[src/rtl/hd_rx_fifo_pkg.sv]
// hd_rx_fifo_pkg: shared constants and width helper for the rx FIFO slice
package hd_rx_fifo_pkg;
  localparam int DEFAULT_DATA_WIDTH = 32;
  function automatic int clog2(input int n);
    int r;
    r = 0;
    while ((1 << r) < n) r++;
    return r;
  endfunction
endpackage

[src/rtl/hd_rx_fifo_mem.sv]
// hd_rx_fifo_mem: DEPTH x DATA_WIDTH storage, sync write, async read, no reset
module hd_rx_fifo_mem
  import hd_rx_fifo_pkg::*;
#(
  parameter int DATA_WIDTH = DEFAULT_DATA_WIDTH,
  parameter int DEPTH = 4
) (
  input  logic                      clk,
  input  logic                      we,
  input  logic [clog2(DEPTH)-1:0]   waddr,
  input  logic [DATA_WIDTH-1:0]     wdata,
  input  logic [clog2(DEPTH)-1:0]   raddr,
  output logic [DATA_WIDTH-1:0]     rdata
);
  logic [DATA_WIDTH-1:0] mem [DEPTH];
  always_ff @(posedge clk) if (we) mem[waddr] <= wdata;
  assign rdata = mem[raddr];
endmodule

[src/rtl/hd_rx_fifo.sv]
// hd_rx_fifo: first-word fall-through FIFO with valid/ready on both sides
module hd_rx_fifo
  import hd_rx_fifo_pkg::*;
#(
  parameter int DATA_WIDTH = DEFAULT_DATA_WIDTH,
  parameter int DEPTH = 4
) (
  input  logic                         clk,
  input  logic                         rst,
  input  logic [DATA_WIDTH-1:0]        data_src,
  input  logic                         valid,
  output logic                         ready_output,
  output logic                         valid_output,
  output logic [DATA_WIDTH-1:0]        data_dest,
  input  logic                         ready,
  output logic [clog2(DEPTH+1)-1:0]    count
);
  localparam int AW = clog2(DEPTH);
  localparam int CW = clog2(DEPTH+1);
  logic [AW-1:0] wr_ptr, rd_ptr;
  logic [DATA_WIDTH-1:0] rd_data;
  logic push, pop;
  // flags come from count alone so ready never combinationally reaches ready_output
  assign ready_output = count != CW'(DEPTH);
  assign valid_output = count != '0;
  assign push = valid & ready_output;
  assign pop = valid_output & ready;
  assign data_dest = valid_output ? rd_data : '0;
  always_ff @(posedge clk or posedge rst)
    if (rst) begin
      wr_ptr <= '0;
      rd_ptr <= '0;
      count <= '0;
    end else begin
      if (push) wr_ptr <= wr_ptr + 1'b1;
      if (pop) rd_ptr <= rd_ptr + 1'b1;
      if (push && !pop) count <= count + 1'b1;
      else if (pop && !push) count <= count - 1'b1;
    end
  hd_rx_fifo_mem #(.DATA_WIDTH(DATA_WIDTH), .DEPTH(DEPTH)) u_mem (
    .clk(clk),
    .we(push),
    .waddr(wr_ptr),
    .wdata(data_src),
    .raddr(rd_ptr),
    .rdata(rd_data)
  );
endmodule

[config.mk]
export PLATFORM = asap7
export DESIGN_NAME = hd_rx_fifo
export DESIGN_NICKNAME = d
export VERILOG_FILES = /design/src/rtl/hd_rx_fifo_pkg.sv /design/src/rtl/hd_rx_fifo_mem.sv /design/src/rtl/hd_rx_fifo.sv
export SDC_FILE = /design/constraint.sdc
export NUM_CORES = 1
export LEC_CHECK = 0
export BUFFER_PORTS_ARGS = -buffer_cell BUFx2_ASAP7_75t_R
export CORE_AREA = 1 1 14.1 14.3
export CORNER = WC
export DETAILED_ROUTE_END_ITERATION = 10
export DIE_AREA = 0 0 15.1 15.3
export PLACE_DENSITY = 0.84
export SKIP_CTS_REPAIR_TIMING = 1
export SYNTH_ARGS = -nofsm -noshare
export SYNTH_HDL_FRONTEND = slang
export SYNTH_SLANG_ARGS = --single-unit
[constraint.sdc]
# times in ps, capacitances in fF
create_clock -name clk -period 880 [get_ports clk]
set_clock_uncertainty 20 [all_clocks]
set_input_delay 88 -clock clk [delete_from_list [all_inputs] [get_ports clk]]
set_output_delay 88 -clock clk [all_outputs]
set_load 0.5 [all_outputs]
==> summary.txt, run 1 <==
Clocking
  – Clock sink count: 135
  – Max Buffers Root-to-Sink: 2
  – Worst-Skew Late Latency: 124 ps
  – Clk slew on worst S/H paths: 22 ps
  – Clk root buf: BUFx4
  – CTS tree: done
  – H-tree depth: 4
  – Total CTS buffers: 17

STA
  – Final hold violations: 0
  – Max Fclk: 1401 MHz
  – Setup TNS: 0 ps
  – Final setup viols: 0
  – Post-layout min period: 713.8 ps
  – Final setup margin: 166.2 ps
  – RSZ-0062 raised after global routing: false
  – Worst Max-Slew Pin Slew: 229.0 ps
  – Period utilization: 81.12%
  – Rel. slew slack: 28.44%
  – Fin. max-slew vios: 0

Floorplanning
  – Ports: 73
  – Die Area: 231.0 um2
  – Row Count: 48
  – Initial core utilization: 54.88%
  – Core ar.: 169.4 um2
  – Die W: 15.10 um
  – Height of the die: 15.30 um

Drt
  – # DRC: 0
  – Iteration-0 DRC Markers: 145
  – Remaining antenna violation count after routing: 0
  – Routed wl M3: 875 um
  – Via count: 6271
  – Via density per instance: 6.937
  – Pre-antenna DRT Iters: 3
  – DRT Wirelength: 1697 um
  – Avg WL per Cell: 1.877 um
  – M4 wire length: 166 um
  – M2 WL: 618 um

Synth
  – Synth area leaders: DFFHQNx1 (40%), NOR2x1 (9.3%), AO21x1 (8.8%)
  – Post-Synthesis Cells: 716
  – Syn. warnings: 1
  – Synth Register Bits: 135
  – Syn Area/Cell: 0.1298 um2
  – Top cell type's share of synthesized area: 40.16%
  – Yosys cell types: 24
  – Mapped cell area: 92.95 um2
  – Dominant cell type by area after synthesis: DFFHQNx1
  – Register area share after synthesis: 43.01%

Finish
  – Fillers: 839
  – Nets@finish: 832
  – Multi-input logic area: 42.76 um2
  – Share of cells above drive strength 1: 36.51%
  – Register area: 39.98 um2
  – Final instance area: 102.0 um2
  – Final non-filler cell total: 904
  – Synthesis-to-layout area growth: 9.787%
  – Antenna diodes: 0

Critical path
  – CP arrival: 606 ps
  – RR Startpoint: count[0]
  – Crit start category: flip-flop
  – Crit-path cells: BUFx6f -> NAND2x1 -> OA211x2 -> OA21x2 -> BUFx2
  – CP Class: reg -> out
  – Crit-path max cell delay: 181 ps
  – Worst R2R End: u_mem.mem[0][14]
  – R2R cell count: 5
  – Worst EP required: 772 ps
  – Top fanout value on the critical path: 70
  – Crit path max-delay cell type: DFFASRHQNx1
  – Critical path capture point type: output pin
  – Worst reg2reg setup slack: 296 ps

Placed design
  – Cells after DPL: 838
  – Placed inst area: 94.97 um2
  – RD Place Congestion: 0.5462
  – DP HPWL: 1084 um
  – IO buf count: 72
  – Place WS: 316.0 ps

GRT
  – GRT Total Usage: 9.163%
  – Number of global-route vias before repair: 5983
  – Largest net degree at the start of global routing: 71
  – First-pass GRT wire length: 2745 um
  – Gr ovfl total: 0

Min path
  – Hold depth: 3
  – Critical hold path startpoint: data_src[30]
  – Hold Path Class: in -> reg
  – Hold Path Sink: u_mem.mem[2][30]

Power and ir drop
  – Total Power: 853.0 uW
  – Power per cell area: 8359 nW/um2
  – Maximum vdd drop: 2444 uV
  – Leak Pwr: 1.119 uW

Job
  – Max-Cap Viols: 0

Status
  – Status: complete, no violations
==> metal layers <==
layer,track usage (%),part of all wire (%),vias up
M2,18.95,36,3364
M1,-,-,2519
M4,3.318,9.8,54
M5,2.543,2.1,0
M3,19.62,52,334
M7,0,0,-
M6,0,0,0
==> flip-flops by register name, indices dropped and copies added, names as in the netlist <==
signal and count:
rd_ptr 2, wr_ptr 2, u_mem.mem 128, count 3
==> synthesized netlist by cell type, drive strengths merged <==
master	instances
INV	74
DFFHQN	128
OR2	2
DFFASRHQN	7
OR3	1
BUF	58
AOI21	1
AO21	129
NAND2	68
AND2	2
OR5	1
NOR2	99
AND3	37
TIEHI	1
OA21	34
XNOR2	5
OA211	69
==> kinds of logic after synthesis <==
group	count (synthesis)	synth area share (%)
AO/OA/AOI/OAI	233	25.21
buffers and inverters	132	10.93
other	1	0.04706
XOR/XNOR	5	0.8784
flip-flops	135	43.01
AND/OR/NAND/NOR	210	19.92
==> worst max-delay path: cells and delay by family, from the launching register on <==
kind / cells / cell delay, ps
compound gates: 2 / 101
buf+inv: 2 / 133
flops: 1 / 181
simple gates: 1 / 26
==> stage by stage <==
step	hold WS (ps)	utilization, %
floorplan	62.51	-
global placement	76.29	56.08
detailed placement	78.06	56.08
CTS	-36.52	58.75
global route	4.255	60.25
finish	9.607	60.25
==> cell usage in the layout (no fill, tap or decap), types with 34 or more instances in the layout <==
cell type,instances
NOR2x1,99
OA211x2,69
OA21x2,34
NAND2x1,66
AO21x1,94
AND3x1,37
AO21x2,35
BUFx2,116
INVx1,71
DFFHQNx1,128
==> layout make-up <==
class,instances,area share (%)
clock buffers,28,4.215
clock inverters,3,0.2143
inverters,74,3.215
multi-input cells,448,41.91
flip-flops and latches,135,39.18
well taps,96,2.743
tie cells,7,0.3000
repair buffers,113,8.230
==> worst max-delay path by stage <==
stage / start / endpoint / slack (ps) / depth (start not counted)
after floorplan: count[1] / data_dest[10] / 468 / 5
after global placement: rd_ptr[0] / data_dest[15] / 324 / 5
after detailed placement: rd_ptr[0] / data_dest[15] / 316 / 5
after CTS: rd_ptr[0] / data_dest[25] / 182 / 5
after global routing: rd_ptr[0] / data_dest[31] / 149 / 5
final: rd_ptr[0] / data_dest[31] / 166 / 5
==> power by group <==
group | leakage, uW | switching, uW | internal (uW)
Combinational | 0.631 | 169 | 223
Sequential | 0.403 | 54.8 | 278
Clock | 0.0859 | 51.6 | 75.4
Total | 1.12 | 275 | 577
(Power assumes the default switching activity.)
==> run 2: changes to the inputs <==
- CORE_AREA: 1 1 14.1 14.3 -> 1 1 14.3 14.5
- DIE_AREA: 0 0 15.1 15.3 -> 0 0 15.3 15.5
- PLACE_DENSITY: 0.84 -> 0.85
- clock period: 880 -> 610 ps (I/O delays scaled with it)
==> run 2 against run 1 <==
Combinational power rose by 47%. Non-clock buffer count rose by 67. Clock power rose by 82%. Final cell count rose by 7.4%. Power rose by 50%. Cell area rose by 6.3%. Sequential share of layout area fell by 2.3 points. Sequential cell count did not move. Largest cell class unchanged. Critical path depth did not move. Die area rose by 2.6%. Register-to-register slack got worse by 170 ps. Wire length rose by 2.5%.
==> summary.txt, run 2 (synthesized netlist as in run 1, its figures left out) <==
Status
  – Status: complete, no violations (unchanged)

GRT
  – First-pass GRT wire length: 2576 um (was 2745 um)
  – Number of global-route vias before repair: 5553 (was 5983)
  – Largest net degree at the start of global routing: 79 (was 71)
  – Gr ovfl total: 0 (unchanged)
  – GRT Total Usage: 8.403% (was 9.163%)

Clocking
  – Total CTS buffers: 17 (unchanged)
  – Clock sink count: 135 (unchanged)
  – Worst-Skew Late Latency: 123 ps (was 124 ps)
  – Max Buffers Root-to-Sink: 2 (unchanged)
  – CTS tree: done (unchanged)
  – Clk slew on worst S/H paths: 23 ps (was 22 ps)
  – Clk root buf: BUFx4 (unchanged)
  – H-tree depth: 4 (unchanged)

Critical path
  – Worst reg2reg setup slack: 123 ps (was 296 ps)
  – CP Class: reg -> out (unchanged)
  – Top fanout value on the critical path: 51 (was 70)
  – Crit start category: flip-flop (unchanged)
  – Crit path max-delay cell type: BUFx3 (was DFFASRHQNx1)
  – Crit-path max cell delay: 110 ps (was 181 ps)
  – Worst EP required: 529 ps (was 772 ps)
  – Critical path capture point type: output pin (unchanged)
  – Crit-path cells: BUFx3 -> NAND2x1 -> OA211x2 -> OA21x2 -> BUFx2 (was BUFx6f -> NAND2x1 -> OA211x2 -> OA21x2 -> BUFx2)
  – CP arrival: 503 ps (was 606 ps)

STA
  – Period utilization: 95.68%
  – Final hold violations: 0 (unchanged)
  – Post-layout min period: 583.7 ps
  – Max Fclk: 1713 MHz
  – Worst Max-Slew Pin Slew: 232.9 ps (was 229.0 ps)
  – RSZ-0062 raised after global routing: false (unchanged)
  – Rel. slew slack: 27.21% (was 28.44%)
  – Final setup viols: 0 (unchanged)
  – Fin Hold WS: 4.618 ps (was 9.607 ps)
  – Fin. max-slew vios: 0 (unchanged)

Finish
  – Reg with most FFs: u_mem.mem (unchanged)
  – Final instance area: 108.5 um2 (was 102.0 um2)
  – Synthesis-to-layout area growth: 16.71% (was 9.787%)
  – Nets@finish: 899 (was 832)
  – Antenna diodes: 0 (unchanged)
  – Biggest regs: u_mem.mem x128, count x3 (unchanged)
  – Share of cells above drive strength 1: 41.24% (was 36.51%)
  – Commonest cells after routing, fill and taps aside: BUFx2 (174), DFFHQNx1 (128), NOR2x1 (99) (was DFFHQNx1 (128), BUFx2 (116), NOR2x1 (99))
  – Max FFs per register: 128 (unchanged)
  – Commonest non-fill, non-tap cell in the layout: BUFx2 (was DFFHQNx1)

Power and ir drop
  – Power per cell area: 11810 nW/um2 (was 8359 nW/um2)
  – Maximum vdd drop: 3211 uV (was 2444 uV)
  – Leak Pwr: 1.229 uW (was 1.119 uW)

Floorplanning
  – Ports: 73 (unchanged)
  – Core ar.: 175.0 um2 (was 169.4 um2)
  – Die W: 15.30 um (was 15.10 um)
  – Row Count: 49 (was 48)
  – Die Area: 237.2 um2 (was 231.0 um2)
  – Initial core utilization: 53.10% (was 54.88%)
  – Height of the die: 15.50 um (was 15.30 um)

Drt
  – Via density per instance: 6.614 (was 6.937)
  – Pre-antenna DRT Iters: 4 (was 3)
  – DRT Wirelength: 1740 um (was 1697 um)
  – M4 wire length: 148 um (was 166 um)
  – Remaining antenna violation count after routing: 0 (unchanged)
  – Iteration-0 DRC Markers: 200 (was 145)
  – # DRC: 0 (unchanged)
  – Via count: 6422 (was 6271)
  – M2 WL: 684 um (was 618 um)
  – Routed wl M3: 858 um (was 875 um)
  – Avg WL per Cell: 1.792 um (was 1.877 um)

Job
  – Max-Cap Viols: 0 (unchanged)

Placed design
  – DP HPWL: 1000 um (was 1084 um)
  – RD Place Congestion: 0.5377 (was 0.5462)
  – Placed inst area: 95.54 um2 (was 94.97 um2)
  – IO buf count: 72 (unchanged)

Min path
  – Hold Path Class: in -> async (was in -> reg)
-- run 2: worst paths after layout --
path / cells after the start / start / to
worst max-delay path: 5 / rd_ptr[0] / data_dest[23]
worst min register to register: 2 / u_mem.mem[1][0] / u_mem.mem[1][0]
max in group asynchronous: 5 / rst / rd_ptr[1]
min in group clk: 4 / data_src[10] / u_mem.mem[1][10]
worst max register to register: 5 / count[0] / u_mem.mem[2][13]
worst min-delay path: 5 / rst / count[0]
-- run 2: critical path, delay by kind of cell (launching register included) --
kind	cells	cell delay [ps]
compound gates	2	103
buf+inv	2	138
flops	1	87
simple gates	1	29
-- run 2: stage by stage --
stage | instances | util, % | TNS (ps) | setup WS (ps) | power [uW]
floorplan | 722 | - | 0 | 225.0 | 977.9
global placement | 845 | 54.59 | 0 | 135.0 | 1041
detailed placement | 845 | 54.59 | 0 | 122.3 | 1048
CTS | 874 | 57.92 | -298.4 | -11.17 | 1277
global route | 971 | 61.97 | 0 | 6.058 | 1327
finish | 971 | 61.97 | 0 | 26.33 | 1281
-- run 2: routing by layer --
metal  track usage [%]  vias to the layer above  part of all wire [%]
M1                   -                     2651                     -
M5               2.838                        0                   2.8
M4               2.990                       51                   8.5
M3               15.98                      294                    49
M6                   0                        0                     0
M7                   0                        -                     0
M2               19.47                     3426                    39
-- run 2: layout make-up --
type                       instances  area, um2
tie                                7     0.3062
clock buffer                      27      5.628
clock inverter                     2     0.2041
timing repair buffer             180      13.43
tap                               98      2.858
inverter                          74      3.281
multi-input combinational        448      42.79
fill                             848      66.56
sequential                       135      39.98
-- run 2: power breakdown --
part / internal [uW] / switching, uW / leakage (uW)
Sequential: 401 / 71.5 / 0.403
Combinational: 328 / 249 / 0.706
Clock: 152 / 77.9 / 0.120
